<file path="config.mk">
export PLATFORM = asap7
export DESIGN_NAME = sky130_fd_io__top_power_seq_hvc
export DESIGN_NICKNAME = d
export VERILOG_FILES = /design/src/rtl/sky130_fd_io__pwrseq_pkg.sv /design/src/rtl/sky130_fd_io__pwrseq_debounce.sv /design/src/rtl/sky130_fd_io__top_power_seq_hvc.sv
export SDC_FILE = /design/constraint.sdc
export NUM_CORES = 1
export LEC_CHECK = 0
export ABC_CLOCK_PERIOD_IN_PS = 460
export CAP_MARGIN = 20
export CORE_MARGIN = 1
export CORE_UTILIZATION = 55
export CORNER = BC
export CTS_CLUSTER_DIAMETER = 20
export DETAILED_ROUTE_END_ITERATION = 8
export DONT_BUFFER_PORTS = 1
export GPL_ROUTABILITY_DRIVEN = 1
export HOLD_SLACK_MARGIN = 8.0
export PLACE_DENSITY = 0.79
export SYNTH_ARGS = -nofsm -noshare
export SYNTH_HDL_FRONTEND = slang
export SYNTH_HIERARCHICAL = 1
export SYNTH_MINIMUM_KEEP_SIZE = 0
export SYNTH_SLANG_ARGS = --single-unit
</file>
<file path="constraint.sdc">
# times in ps, capacitances in fF
create_clock -name CLK -period 460 [get_ports CLK]
set_input_delay 23 -clock CLK [delete_from_list [all_inputs] [get_ports CLK]]
set_output_delay 23 -clock CLK [all_outputs]
set_load 0.5 [all_outputs]
</file>
<file path="src/rtl/sky130_fd_io__pwrseq_pkg.sv">
// rtl/sky130_fd_io__pwrseq_pkg.sv - shared types and helpers for the HVC power-pad sequencer
//
// Purpose: holds the sequencer state encoding, the STATE output width and the
// helper that sizes the FAULT_CH output from the rail count.
// Ports: none (package).

package sky130_fd_io__pwrseq_pkg;

    localparam int STATE_W = 3;

    typedef enum logic [STATE_W-1:0] {
        PS_OFF     = 3'd0,
        PS_RAMP_UP = 3'd1,
        PS_ON      = 3'd2,
        PS_RAMP_DN = 3'd3,
        PS_FAULT   = 3'd4
    } pwrseq_state_e;

    // FAULT_CH / rail-index width: max(1, clog2(nch)).
    function automatic int fault_ch_width(input int nch);
        return (nch <= 2) ? 1 : $clog2(nch);
    endfunction

endpackage

</file>
<file path="src/rtl/sky130_fd_io__pwrseq_debounce.sv">
// rtl/sky130_fd_io__pwrseq_debounce.sv - per-rail power-good synchroniser and debouncer
//
// Purpose: brings one asynchronous raw power-good into the CLK domain through
// a 2-flop synchroniser, then only lets Q follow after DEB_LEN consecutive
// synchronised samples that disagree with Q. Raw edge to Q change is
// 2 + DEB_LEN cycles.
// Ports:
//   CLK    in   sequencer clock
//   RST    in   asynchronous active-high reset
//   D_RAW  in   raw power-good comparator output (asynchronous)
//   Q      out  debounced power-good

module sky130_fd_io__pwrseq_debounce #(
    parameter int DEB_LEN = 8
) (
    input  logic CLK,
    input  logic RST,
    input  logic D_RAW,
    output logic Q
);

    localparam logic [7:0] CNT_LAST = 8'(DEB_LEN - 1);

    logic       sync1_q;
    logic       sync2_q;
    logic       q_q;
    logic [7:0] cnt_q;
    logic [7:0] cnt_d;
    logic       q_d;

    // Counter tracks how many consecutive samples disagree with Q; any
    // agreeing sample restarts the count so glitches shorter than DEB_LEN
    // never reach Q.
    always_comb begin
        cnt_d = cnt_q;
        q_d   = q_q;
        if (sync2_q == q_q) begin
            cnt_d = '0;
        end else if (cnt_q == CNT_LAST) begin
            q_d   = ~q_q;
            cnt_d = '0;
        end else begin
            cnt_d = cnt_q + 8'd1;
        end
    end

    always_ff @(posedge CLK or posedge RST) begin
        if (RST) begin
            sync1_q <= 1'b0;
            sync2_q <= 1'b0;
            q_q     <= 1'b0;
            cnt_q   <= '0;
        end else begin
            sync1_q <= D_RAW;
            sync2_q <= sync1_q;
            q_q     <= q_d;
            cnt_q   <= cnt_d;
        end
    end

    assign Q = q_q;

endmodule

</file>
<file path="src/rtl/sky130_fd_io__top_power_seq_hvc.sv">
// rtl/sky130_fd_io__top_power_seq_hvc.sv - multi-rail power-pad sequencer for the HVC pad ring
//
// Purpose: ramps NCH power rails up in ascending order and down in descending
// order, gating each step on the rail's debounced power-good, and latches a
// fault when a rail drops while ON (or, with the timeout option, fails to
// come up in time).
// Optional feature: define SKY130_FD_IO_PWRSEQ_TIMEOUT_EN to add the per-step
// timer (TIMEOUT cycles); without it the ramps wait indefinitely on PG[k].
// Ports:
//   CLK       in   sequencer clock
//   RST       in   asynchronous active-high reset
//   START     in   level, request power-up
//   STOP      in   level, request power-down (wins over START)
//   CLR       in   pulse, clear a latched fault (only when PG is all zero)
//   PG_RAW    in   [NCH] raw asynchronous power-good per rail
//   EN        out  [NCH] rail enable per rail
//   PG        out  [NCH] debounced power-good per rail
//   READY     out  all rails up (state ON)
//   FAULT     out  latched fault
//   FAULT_CH  out  index of the faulting rail
//   STATE     out  current state encoding

module sky130_fd_io__top_power_seq_hvc
    import sky130_fd_io__pwrseq_pkg::*;
#(
    parameter int NCH     = 4,
    parameter int DEB_LEN = 8,
    parameter int TIMEOUT = 1024,
    localparam int CHW    = fault_ch_width(NCH)
) (
    input  logic               CLK,
    input  logic               RST,
    input  logic               START,
    input  logic               STOP,
    input  logic               CLR,
    input  logic [NCH-1:0]     PG_RAW,
    output logic [NCH-1:0]     EN,
    output logic [NCH-1:0]     PG,
    output logic               READY,
    output logic               FAULT,
    output logic [CHW-1:0]     FAULT_CH,
    output logic [STATE_W-1:0] STATE
);

    localparam logic [CHW-1:0] K_LAST = CHW'(NCH - 1);

    generate
        if (NCH < 1 || NCH > 16 || DEB_LEN < 1 || DEB_LEN > 255 ||
            TIMEOUT < 2 || TIMEOUT > 65535) begin : g_bad_param
            $error("sky130_fd_io__top_power_seq_hvc: parameter out of range");
        end
    endgenerate

    logic [NCH-1:0] pg_w;

    generate
        for (genvar g = 0; g < NCH; g++) begin : g_rail
            sky130_fd_io__pwrseq_debounce #(
                .DEB_LEN (DEB_LEN)
            ) u_debounce (
                .CLK   (CLK),
                .RST   (RST),
                .D_RAW (PG_RAW[g]),
                .Q     (pg_w[g])
            );
        end
    endgenerate

    pwrseq_state_e  state_q, state_d;
    logic [CHW-1:0] k_q, k_d;
    logic [NCH-1:0] en_q, en_d;
    logic [CHW-1:0] fault_ch_q, fault_ch_d;
    logic [CHW-1:0] low_zero;

`ifdef SKY130_FD_IO_PWRSEQ_TIMEOUT_EN
    localparam logic [15:0] T_LAST = 16'(TIMEOUT - 1);
    logic [15:0] timer_q, timer_d;
    logic        timer_exp;
    assign timer_exp = (timer_q == T_LAST);
`endif

    // Lowest rail whose debounced power-good is low.
    always_comb begin
        low_zero = '0;
        for (int i = NCH - 1; i >= 0; i--) begin
            if (!pg_w[i]) begin
                low_zero = CHW'(i);
            end
        end
    end

    always_comb begin
        state_d    = state_q;
        k_d        = k_q;
        en_d       = en_q;
        fault_ch_d = fault_ch_q;
`ifdef SKY130_FD_IO_PWRSEQ_TIMEOUT_EN
        // Timer clears on every state or k change; it only counts while a
        // step is waiting.
        timer_d    = '0;
`endif
        case (state_q)
            PS_OFF: begin
                en_d = '0;
                if (START && !STOP) begin
                    state_d = PS_RAMP_UP;
                    k_d     = '0;
                    en_d[0] = 1'b1;
                end
            end

            PS_RAMP_UP: begin
                if (STOP) begin
                    // Unwind from the rail currently being brought up.
                    state_d   = PS_RAMP_DN;
                    en_d[k_q] = 1'b0;
                end else if (pg_w[k_q]) begin
                    if (k_q == K_LAST) begin
                        state_d = PS_ON;
                    end else begin
                        k_d       = k_q + 1'b1;
                        en_d[k_d] = 1'b1;
                    end
                end
`ifdef SKY130_FD_IO_PWRSEQ_TIMEOUT_EN
                else if (timer_exp) begin
                    state_d    = PS_FAULT;
                    en_d       = '0;
                    fault_ch_d = k_q;
                end else begin
                    timer_d = timer_q + 16'd1;
                end
`endif
            end

            PS_ON: begin
                // A rail drop beats a simultaneous STOP.
                if (!(&pg_w)) begin
                    state_d    = PS_FAULT;
                    en_d       = '0;
                    fault_ch_d = low_zero;
                end else if (STOP) begin
                    state_d      = PS_RAMP_DN;
                    k_d          = K_LAST;
                    en_d[K_LAST] = 1'b0;
                end
            end

            PS_RAMP_DN: begin
`ifdef SKY130_FD_IO_PWRSEQ_TIMEOUT_EN
                // A rail that never reports down is abandoned after the
                // limit; this is a normal step, not a fault.
                if (!pg_w[k_q] || timer_exp) begin
`else
                if (!pg_w[k_q]) begin
`endif
                    if (k_q == '0) begin
                        state_d = PS_OFF;
                    end else begin
                        k_d       = k_q - 1'b1;
                        en_d[k_d] = 1'b0;
                    end
                end
`ifdef SKY130_FD_IO_PWRSEQ_TIMEOUT_EN
                else begin
                    timer_d = timer_q + 16'd1;
                end
`endif
            end

            PS_FAULT: begin
                en_d = '0;
                if (CLR && (pg_w == '0)) begin
                    state_d    = PS_OFF;
                    fault_ch_d = '0;
                    k_d        = '0;
                end
            end

            default: begin
                // Encodings 5..7 only appear through upset; fail safe.
                state_d    = PS_FAULT;
                en_d       = '0;
                fault_ch_d = '0;
            end
        endcase
    end

    always_ff @(posedge CLK or posedge RST) begin
        if (RST) begin
            state_q    <= PS_OFF;
            k_q        <= '0;
            en_q       <= '0;
            fault_ch_q <= '0;
        end else begin
            state_q    <= state_d;
            k_q        <= k_d;
            en_q       <= en_d;
            fault_ch_q <= fault_ch_d;
        end
    end

`ifdef SKY130_FD_IO_PWRSEQ_TIMEOUT_EN
    always_ff @(posedge CLK or posedge RST) begin
        if (RST) begin
            timer_q <= '0;
        end else begin
            timer_q <= timer_d;
        end
    end
`endif

    assign EN       = en_q;
    assign PG       = pg_w;
    assign READY    = (state_q == PS_ON);
    assign FAULT    = (state_q == PS_FAULT);
    assign FAULT_CH = fault_ch_q;
    assign STATE    = state_q;

endmodule

</file>
==> summary.md, run 1 <==
| Metric | Value |
|---|---|
| Status | `completed` |
| Final Max Slew Viols | `0` |
| Count of final setup violators | `0` |
| Clock Latency Late Sink | `44 ps` |
| YS warnings | `36` |
| HPWL after detailed placement | `523 um` |
| Core ar. | `between 80 and 90 um^2` |
| CP required | `489 ps` |
| Die W | `11.1 um` |
| Worst-Margin Slew | `about 96 ps` |
| Total GRT Usage | `approximately 7.3%` |
| Worst R2R End | `k_q[0]` |
| Largest net degree at the start of global routing | `18` |
| Fmax | `approximately 4000 MHz` |
| Gpl congestion | `between 0.5 and 0.6` |
| Largest area contributor in the netlist | `DFFASRHQNx1` |
| Area Overhead vs Synth | `9.28%` |
| Sequential share of power | `between 40% and 50%` |
| Vias in the first global route | `about 2600` |
| Power share of the clock group | `14.8%` |
| Post-synth top area share | `45.7%` |
| Critical path destination | `k_q[0]` |
| Vias | `~2900` |
| Peak supply drop | `3.71 mV` |
| CP endpoint kind | `flop` |
| Inst Count DP | `400` |
| Tcrit/Tclk final | `53.1%` |
| Routed Antenna Nets | `0` |
| Synth Area per Inst | `~0.15 um^2` |
| IO buf count | `0` |
| Sw frac | `a little over two fifths` |
| Clock transition at path regs | `37 ps` |
| Filler instances | `around 440` |
| Seq/Total Area, Yosys | `about 46%` |
| Share of layout cells above drive strength 1 | `about a quarter` |
| Synth Cell Area | `approximately 46 um^2` |
| CTS tree | `built` |
| Max FO, Critical Path | `11` |
| R2R depth | `6` |
| Worst setup path startpoint | `STATE[0]` |
| DRT iter0 DRCs | `between 60 and 70` |
| Ranking of synthesized cells by area | `DFFASRHQNx1 (46%), OAI21x1 (6.4%), AND3x1 (4.0%)` |
| Min Tclk post-route | `244 ps` |
| Non-Filler Instances | `approximately 430` |
| Initial Utilization | `between 50 and 60%` |
| Die Area | `about 120 um^2` |
| Synthesized flop and latch total | `55` |
| Final WL | `around 710 um` |
| Setup Buffers After CTS | `0` |
| Post-synth cell types | `36` |
| Post-CTS sizing | `0` |
| R2R setup slack | `216 ps` |
| Root buffer cell | `BUFx2` |
| First-pass GRT wire length | `1.18 mm` |
| Nets | `roughly 370` |
| # rows | `33` |
| Logic pwr share | `~44%` |
| Cell Int Power | `approximately 330 uW` |
| Crit path arrival time | `roughly 270 ps` |
| Reg-to-reg startpoint | `STATE[0]` |
| Setup_tns | `0 ps` |
| Max_cap viols | `0` |
| Die Ht | `between 10 and 15 um` |
| HP Class | `in2reg` |
| Clock Path Buffers | `2` |
| Vias/cell | `between 6 and 7` |
| Clk_skew | `approximately 5.3 ps` |
| Total gr overflow | `0` |
| Leakage | `0.0226 uW` |
| ANT cells | `0` |
| Top Ports | `24` |
| CTS Buf Count | `5` |
| Drt drc | `0` |
| RSZ-0062 raised after global routing | `no` |
| Async set or reset register ratio after synthesis | `between 90% and 100%` |
| CP Launch Type | `flop` |
| Relative slew slack | `between 70% and 80%` |
| Hold Buf Count CTS | `22` |
| H-tree depth | `2` |
| Kind of critical path | `reg2reg` |
| Pwr Density | `11800 mW/mm^2` |
| Per-cell routed wire length | `1.65 um` |
| Cells after Synth | `~300` |
| Final Hold Viols | `0` |
| Clk sinks | `between 50 and 60` |
| Dominant synthesized flop cell | `DFFASRHQNx1` |
| Drt pass-1 iters | `4` |
| Switch Pwr | `256 uW` |
==> state kept, by name, indices dropped and copies added (netlist names) <==
| name | cells |
|---|---|
| EN | 4 |
| k_q | 2 |
| FAULT_CH | 2 |
| g_rail.u_debounce/sync2_q | 4 |
| g_rail.u_debounce/cnt_q | 32 |
| STATE | 3 |
| g_rail.u_debounce/sync1_q | 4 |
| g_rail.u_debounce/Q | 4 |
==> synth_stat cells (5+ instances only) <==
cell type,number
DFFASRHQNx1,55
INVx1,28
OAI21x1,25
AND3x1,21
OA21x2,17
AOI21x1,15
OR3x1,13
AND2x2,10
NAND2x1,10
AO21x1,9
BUFx6f,9
NOR2x1,9
OA211x2,9
XOR2x2,9
AND4x1,5
AND5x1,5
OR4x1,5
OR4x2,5
OR5x1,5
TIEHIx1,5
==> cell usage in the layout (no fill, tap or decap), types with 2 or more instances in the layout <==
cell type    instances
NAND2x1             10
TIEHIx1             55
NOR2x1               9
AND4x1               5
OAI21x1             25
XOR2x2               9
AO21x1               9
AND2x4               2
OR5x1                5
AND3x2               4
BUFx2               29
OR4x2                5
OR3x1               13
OAI22x1              2
INVx1               28
DFFASRHQNx1         55
OR2x2                2
INVx2                2
OA21x2              17
AND2x2              10
AOI21x1             15
INVx5                2
OR4x1                5
OR3x2                2
AND5x1               5
NOR3x1               4
OA211x2              9
AND3x1              21
==> layout make-up <==
class | count | area [um^2] | area share [%]
Clock buffer | 6 | 0.539 | 1.08
Clock inverter | 2 | 0.190 | 0.381
Inverter | 31 | 1.44 | 2.90
Multi-Input combinational cell | 193 | 20.7 | 41.6
Sequential cell | 55 | 20.8 | 41.9
Tap cell | 66 | 1.92 | 3.86
Tie cell | 55 | 2.41 | 4.83
Timing Repair Buffer | 24 | 1.75 | 3.51
==> power groups by stage <==
stage / combinational [uW] / sequential (uW) / clock [uW]
detailed placement: 255 / 243 / 0
finish: 260 / 240 / 87.0
global route: 271 / 244 / 93.1
floorplan: 323 / 201 / 0
global placement: 252 / 243 / 0
CTS: 260 / 239 / 88.8
==> how the worst min path moves through the flow <==
| stage | startpoint | to | slack [ps] | cells past startpoint |
|---|---|---|---|---|
| finish | STOP | EN[1] | 9 | 4 |
| global route | STOP | EN[1] | 8 | 4 |
| floorplan | PG_RAW[0] | g_rail[0].u_debounce/sync1_q | 13 | 0 |
| global placement | PG_RAW[0] | g_rail[0].u_debounce/sync1_q | 13 | 0 |
| CTS | STOP | EN[1] | 8 | 4 |
| detailed placement | PG_RAW[2] | g_rail[2].u_debounce/sync1_q | 13 | 0 |
==> through the flow <==
| step | hold slack, ps | utilization, % | worst slack, ps | total power, uW | cell area [um^2] |
|---|---|---|---|---|---|
| 2_1_floorplan | 13.0 | - | 253 | 524 | 47.8 |
| 3_3_place_gp | 13.1 | 58.5 | 227 | 495 | 47.3 |
| 3_5_place_dp | 13.1 | 58.5 | 224 | 498 | 47.3 |
| 4_1_cts | 8.07 | 61.4 | 217 | 588 | 49.7 |
| 5_1_grt | 8.16 | 61.6 | 207 | 608 | 49.8 |
| 6_report | 9.21 | 61.6 | 216 | 586 | 49.8 |
==> layer usage <==
metal  vias to the layer above  global-route usage, %  wire length, um
M1                        1121                      -                -
M2                        1651                   16.8              264
M3                         156                   14.9              367
M4                          20                   2.20               65
M5                           0                   1.47               14
M6                           0                      0                0
M7                           -                      0                0
==> cells by family (layout without fill, tap and decap cells) <==
family | Yosys count | after routing | share of synthesized area, %
flip-flops | 55 | 55 | 45.7
AO/OA/AOI/OAI | 79 | 79 | 19.3
other | 5 | 55 | 0.480
buffers and inverters | 46 | 63 | 8.35
AND/OR/NAND/NOR | 104 | 104 | 22.6
XOR/XNOR | 10 | 10 | 3.52
==> worst max-delay path, cell delays in order (launching register included) <==
cell and delay [ps]:
DFFASRHQNx1 75, INVx1 43, OA21x2 27, NOR2x1 11
OR4x1 35, OR4x1 31, OAI21x1 7
No activity file was read; power rests on OpenSTA's default activity.
==> run 2, diff against run 1 <==
--- a/config.mk
+++ b/config.mk
@@ -5,7 +5,7 @@
 export SDC_FILE = /design/constraint.sdc
 export NUM_CORES = 1
 export LEC_CHECK = 0
-export ABC_CLOCK_PERIOD_IN_PS = 460
+export ABC_CLOCK_PERIOD_IN_PS = 250
 export CAP_MARGIN = 20
 export CORE_MARGIN = 1
 export CORE_UTILIZATION = 55
==> constraint.sdc (replaced) <==
# times in ps, capacitances in fF
create_clock -name CLK -period 250 [get_ports CLK]
set_input_delay 12.5 -clock CLK [delete_from_list [all_inputs] [get_ports CLK]]
set_output_delay 12.5 -clock CLK [all_outputs]
set_load 0.5 [all_outputs]
==> run 2 against run 1 <==
Effect of this change: routed wire length grew 1.1%; fmax grew 8.2%; sequential share of layout area shrank 0.89 points; core utilization grew 1.3 points; non-clock buffer count grew 13; via count grew 1.1%.
==> summary.md, run 2 (synthesis results as in run 1) <==
| Metric | Value |
|---|---|
| RSZ-0062 raised after global routing | `no` |
| Clk_skew | `about 5.4 ps` |
| Tcrit/Tclk final | `between 90% and 100%` |
| Area Overhead vs Synth | `11.6%` |
| Vias in the first global route | `between 2000 and 3000` |
| Vias/cell | `6.70` |
| Peak supply drop | `7.00 mV` |
| Most frequent cells in the layout | `DFFASRHQNx1 (55), TIEHIx1 (55), BUFx2 (36), INVx1 (28), OAI21x1 (25)` |
| Hold path start | `STOP` |
| HPWL after detailed placement | `517 um` |
| Die W | `11.1 um` |
| Worst-Margin Slew | `between 70 and 80 ps` |
| Final Hold Slack | `11.3 ps` |
| CP endpoint kind | `flop` |
| Nets | `roughly 390` |
| Gpl congestion | `0.538` |
| Final Hold Viols | `0` |
| Vias | `roughly 3000` |
| CTS Buf Count | `5` |
| Count of final setup violators | `0` |
| Leakage | `0.0236 uW` |
| Clk sinks | `55` |
| Per-cell routed wire length | `between 1.5 and 2 um` |
| Drt drc | `0` |
| Hold Crit Endpoint | `STATE[0]` |
| Drt pass-1 iters | `4` |
| Pwr Density | `21800 mW/mm^2` |
| Largest net degree at the start of global routing | `17` |
| CP required | `between 200 and 300 ps` |
| Worst R2R End | `k_q[1]` |
| WHS Path Cells | `3` |
| Total gr overflow | `0` |
| Crit path arrival time | `approximately 250 ps` |
| ANT cells | `0` |
| R2R setup slack | `24 ps` |
| DRT iter0 DRCs | `79` |
| Routed Antenna Nets | `0` |
| Fin util | `63.0%` |
| Power, Total | `1110 uW` |
| Die Ht | `roughly 11 um` |
| Max FO, Critical Path | `6` |
| CTS tree | `built` |
| Final WL | `approximately 700 um` |
| Final Max Slew Viols | `0` |
| Min Tclk post-route | `around 230 ps` |
| Setup_tns | `0 ps` |
| R2R depth | `7` |
| Hold Buf Count CTS | `30` |
| HP Class | `in2reg` |
| # rows | `33` |
| Root buffer cell | `BUFx2` |
| Core ar. | `80.8 um^2` |
| CP Launch Type | `flop` |
| Clock Latency Late Sink | `approximately 44 ps` |
| Clock transition at path regs | `between 30 and 40 ps` |
| H-tree depth | `2` |
| Reg-to-reg startpoint | `g_rail[2].u_debounce/Q` |
| Clock Path Buffers | `2` |
| Share of layout cells above drive strength 1 | `slightly below 30%` |
| Total GRT Usage | `7.43%` |
| Die Area | `123 um^2` |
| Kind of critical path | `reg2reg` |
| Status | `completed` |
| Top Ports | `24` |
| Post-CTS sizing | `0` |
| First-pass GRT wire length | `~1.2 mm` |
| Register name with the most flops | `g_rail.u_debounce/cnt_q` |
| Fmax | `around 4400 MHz` |
| Largest register FFs | `32` |
| Relative slew slack | `75.8%` |
| Setup Buffers After CTS | `0` |
| Initial Utilization | `a little under three fifths` |
| Max_cap viols | `0` |
| IO buf count | `0` |
-- run 2: changes by cell type in the layout (fill, tap and decap cells not counted), sizes merged --
| cell | before | now |
|---|---|---|
| BUF | 30 | 44 |
| INV | 33 | 32 |
-- run 2: final cells by class --
type | instances | area, um^2
multi-input cells | 193 | 20.7
inverters | 31 | 1.44
clock buffers | 7 | 0.671
clock inverters | 1 | 0.0875
repair buffers | 37 | 2.80
well taps | 66 | 1.92
fillers | 421 | 29.9
flip-flops and latches | 55 | 20.8
tie cells | 55 | 2.41
-- run 2: report_power, final --
part	switching, uW	leakage [uW]	internal, uW
Clock	104	0.000554	62.7
Combinational	276	0.0172	262
Sequential	95.2	0.00582	312
Total	475	0.0236	637
-- run 2: critical path: stages (launching register included) --
cell	delay, ps
DFFASRHQNx1	51
INVx1	24
INVx1	14
OA211x2	29
OA211x2	23
OR4x1	32
OR4x1	31
OAI21x1	7
-- run 2: how the worst max path moves through the flow --
stage                                 startpoint      to  slack (ps)
after CTS                 g_rail[3].u_debounce/Q  k_q[1]          24
after global routing      g_rail[3].u_debounce/Q  k_q[1]          18
after global placement    g_rail[3].u_debounce/Q  k_q[1]          35
after detailed placement  g_rail[3].u_debounce/Q  k_q[1]          31
after floorplan           g_rail[3].u_debounce/Q  k_q[0]          43
final                     g_rail[2].u_debounce/Q  k_q[1]          24
-- run 2: layer usage --
layer	vias up	wire length, um	GRT usage, %
M4	19	61	2.30
M5	0	16	1.71
M2	1662	272	16.6
M3	152	369	15.6
M7	-	0	0
M1	1147	-	-
M6	0	0	0
-- run 2: through the flow --
step / setup WS [ps] / instance area, um^2 / instances
after global routing: 17.7 / 50.9 / 445
after CTS: 23.8 / 50.9 / 445
after global placement: 34.6 / 47.9 / 407
final: 24.3 / 50.9 / 445
after detailed placement: 31.1 / 47.9 / 407
after floorplan: 42.8 / 47.8 / 349
==> run 3, diff against run 2 <==
--- a/config.mk
+++ b/config.mk
@@ -18,6 +18,4 @@
 export PLACE_DENSITY = 0.79
 export SYNTH_ARGS = -nofsm -noshare
 export SYNTH_HDL_FRONTEND = slang
-export SYNTH_HIERARCHICAL = 1
-export SYNTH_MINIMUM_KEEP_SIZE = 0
 export SYNTH_SLANG_ARGS = --single-unit
==> run 3 against run 2 <==
Effect of this change: synthesized cell count is 3.3% lower; total power is 2.0% lower; flip-flop and latch count stayed put; worst setup slack better by 8.1 ps; fmax is 3.7% higher; die area is 4.6% lower; largest cell class unchanged; highest routed layer unchanged.
==> summary.md, run 3 <==
| Metric | Value |
|---|---|
| R2R setup slack | `between 30 and 40 ps` |
| # rows | `32` |
| Final Max Slew Viols | `0` |
| Final WL | `between 700 and 800 um` |
| Vias | `2842` |
| Largest net degree at the start of global routing | `56` |
| Status | `completed` |
| Root buffer cell | `BUFx2` |
| Post-synth cell types | `35` |
| Async set or reset register ratio after synthesis | `100%` |
| YS warnings | `1` |
| Drt drc | `0` |
| First-pass GRT wire length | `1.19 mm` |
| Fin util | `64.9%` |
| Clock transition at path regs | `about 38 ps` |
| Cell Chain, Critical Path | `OR4x1, OR5x1, OA21x2, AND4x2, OA211x2, AO21x1` |
| Share of layout cells above drive strength 1 | `approximately 30%` |
| Slowest CP cell | `DFFASRHQNx1` |
| Initial Utilization | `a little under three fifths` |
| Seq/Total Area, Yosys | `between 40% and 50%` |
| Tcrit/Tclk final | `between 80% and 90%` |
| Post-synth top area share | `between 40% and 50%` |
| Die Area | `approximately 120 um^2` |
| CTS Buf Count | `5` |
| Clk sinks | `55` |
| Leakage | `about 0.023 uW` |
| Core ar. | `around 76 um^2` |
| Setup_tns | `0 ps` |
| Largest register FFs | `32` |
| GRT M3 Usage | `between 10% and 20%` |
| Gpl congestion | `0.556` |
| Worst-Margin Slew | `129 ps` |
| Largest area contributor in the netlist | `DFFASRHQNx1` |
| CTS tree | `built` |
| Max_cap viols | `0` |
| R2R depth | `6` |
| Clock Path Buffers | `2` |
| Peak supply drop | `roughly 6.7 mV` |
| Count of final setup violators | `0` |
| Reg-to-reg startpoint | `g_rail[1].u_debounce.Q` |
| CP required | `between 200 and 300 ps` |
| Drt pass-1 iters | `4` |
| ANT cells | `0` |
| Worst R2R End | `STATE[0]` |
| Min Tclk post-route | `218 ps` |
| Max FO, Critical Path | `6` |
| Register name with the most flops | `g_rail.u_debounce.cnt_q` |
| Final Hold Viols | `0` |
| CP endpoint kind | `flop` |
| Area Overhead vs Synth | `14.7%` |
| Cells after Synth | `between 200 and 300` |
| H-tree depth | `2` |
| Die Ht | `10.8 um` |
| HPWL after detailed placement | `approximately 500 um` |
| Fmax | `~4600 MHz` |
| Ranking of synthesized cells by area | `DFFASRHQNx1 (48%), AND3x1 (5.3%), XOR2x2 (4.8%)` |
| Total gr overflow | `0` |
| Critical path destination | `STATE[0]` |
| Synth Cell Area | `43.0 um^2` |
| Per-cell routed wire length | `1.64 um` |
| DRT iter0 DRCs | `just over 80` |
| Most frequent cells in the layout | `DFFASRHQNx1 (55), TIEHIx1 (55), BUFx2 (32), AND3x1 (26), INVx1 (25)` |
| Total GRT Usage | `under 10%` |
| Worst setup path startpoint | `g_rail[1].u_debounce.Q` |
| HP Class | `in2reg` |
| Relative slew slack | `between 50% and 60%` |
| IO buf count | `0` |
| Clk_skew | `5.53 ps` |
| Synth cell count leaders | `DFFASRHQNx1 (55), AND3x1 (26), INVx1 (25)` |
| Max incr delay on CP | `around 63 ps` |
| Vias/cell | `about 6.5` |
| Top Ports | `24` |
| Grt peak-use layer | `M2` |
| Clock Latency Late Sink | `between 40 and 50 ps` |
| CP Launch Type | `flop` |
| Crit path arrival time | `258 ps` |
| Most common cell in the netlist | `DFFASRHQNx1` |
| Kind of critical path | `reg2reg` |
| Filler instances | `between 400 and 500` |
| WHS Path Cells | `5` |
| Die W | `10.8 um` |
| Dominant synthesized flop cell | `DFFASRHQNx1` |
| M4 GRT Util | `under 10%` |
| M2 GRT Util | `around 16%` |
| Synth Area per Inst | `0.149 um^2` |
| RSZ-0062 raised after global routing | `no` |
| Nets | `380` |
| Routed Antenna Nets | `0` |
| Pwr Density | `22100 mW/mm^2` |
| Synthesized flop and latch total | `55` |
| Vias in the first global route | `~2600` |
run 3: cell count changes after synthesis, moves of 7 or more:
| cell | change |
|---|---|
| BUFx2 | +8 |
| NAND2x1 | +7 |
| AND2x2 | +9 |
| BUFx6f | -9 |
| OA21x2 | -10 |
| OAI21x1 | -11 |
run 3: kinds of logic (layout without fill, tap and decap cells):
group           after synthesis  in the layout  synth area share [%]
simple gates                120            120                  25.5
compound gates               56             56                  14.4
flops                        55             55                  48.5
buf+inv                      43             72                  6.34
xor+xnor                     14             14                  5.22
other cells                   1             55                 0.102
run 3: report_power, final:
part | leakage, uW | switching (uW) | internal (uW)
clock network | 0.000500 | 107 | 52.0
registers | 0.00584 | 91.9 | 317
logic | 0.0169 | 260 | 261
run 3: through the flow:
stage               setup WS (ps)  cells  hold WS, ps  power (uW)  area [um^2]
floorplan                    47.5    343         2.53         889         45.4
global placement             40.4    401         2.57         916         46.7
detailed placement           38.7    401         2.59         921         46.7
CTS                          33.9    435         10.7        1090         49.3
global route                 28.1    436         9.93        1130         49.3
finish                       32.4    436         12.8        1090         49.3
run 3: routing by layer:
layer	vias to the layer above	routed length, um
M2	1576	255
M4	19	68
M3	160	372
M5	0	17
M6	0	0
M1	1087	-
M7	-	0
run 3: timing repair:
action / CTS / global route
resized for setup: 0 / 0
setup buffers: 0 / 0
hold buffers: 26 / 1
hold endpoints to repair: 63 / 1
run 3: worst min-delay path by stage:
stage | from | end
2_1_floorplan | PG_RAW[0] | g_rail[0].u_debounce.sync1_q
3_3_place_gp | PG_RAW[0] | g_rail[0].u_debounce.sync1_q
3_5_place_dp | PG_RAW[0] | g_rail[0].u_debounce.sync1_q
4_1_cts | PG_RAW[0] | g_rail[0].u_debounce.sync1_q
5_1_grt | PG_RAW[0] | g_rail[0].u_debounce.sync1_q
6_report | PG_RAW[1] | g_rail[1].u_debounce.sync1_q
run 3: area by class of cell:
cell class                 count  area (um^2)  share of cell area, %
clock inverter                 2        0.175                  0.355
sequential                    55         20.8                   42.3
tap                           64         1.87                   3.78
multi-input combinational    190         19.4                   39.3
clock buffer                   6        0.539                   1.09
timing repair buffer          34         2.58                   5.23
inverter                      30         1.53                   3.10
tie                           55         2.41                   4.88
run 3: critical path, delay by kind of cell, from the launching register on:
kind               cells  cell delay (ps)
AOI/OAI and AO/OA      3               57
DFF                    1               63
and+or+nand+nor        3               92
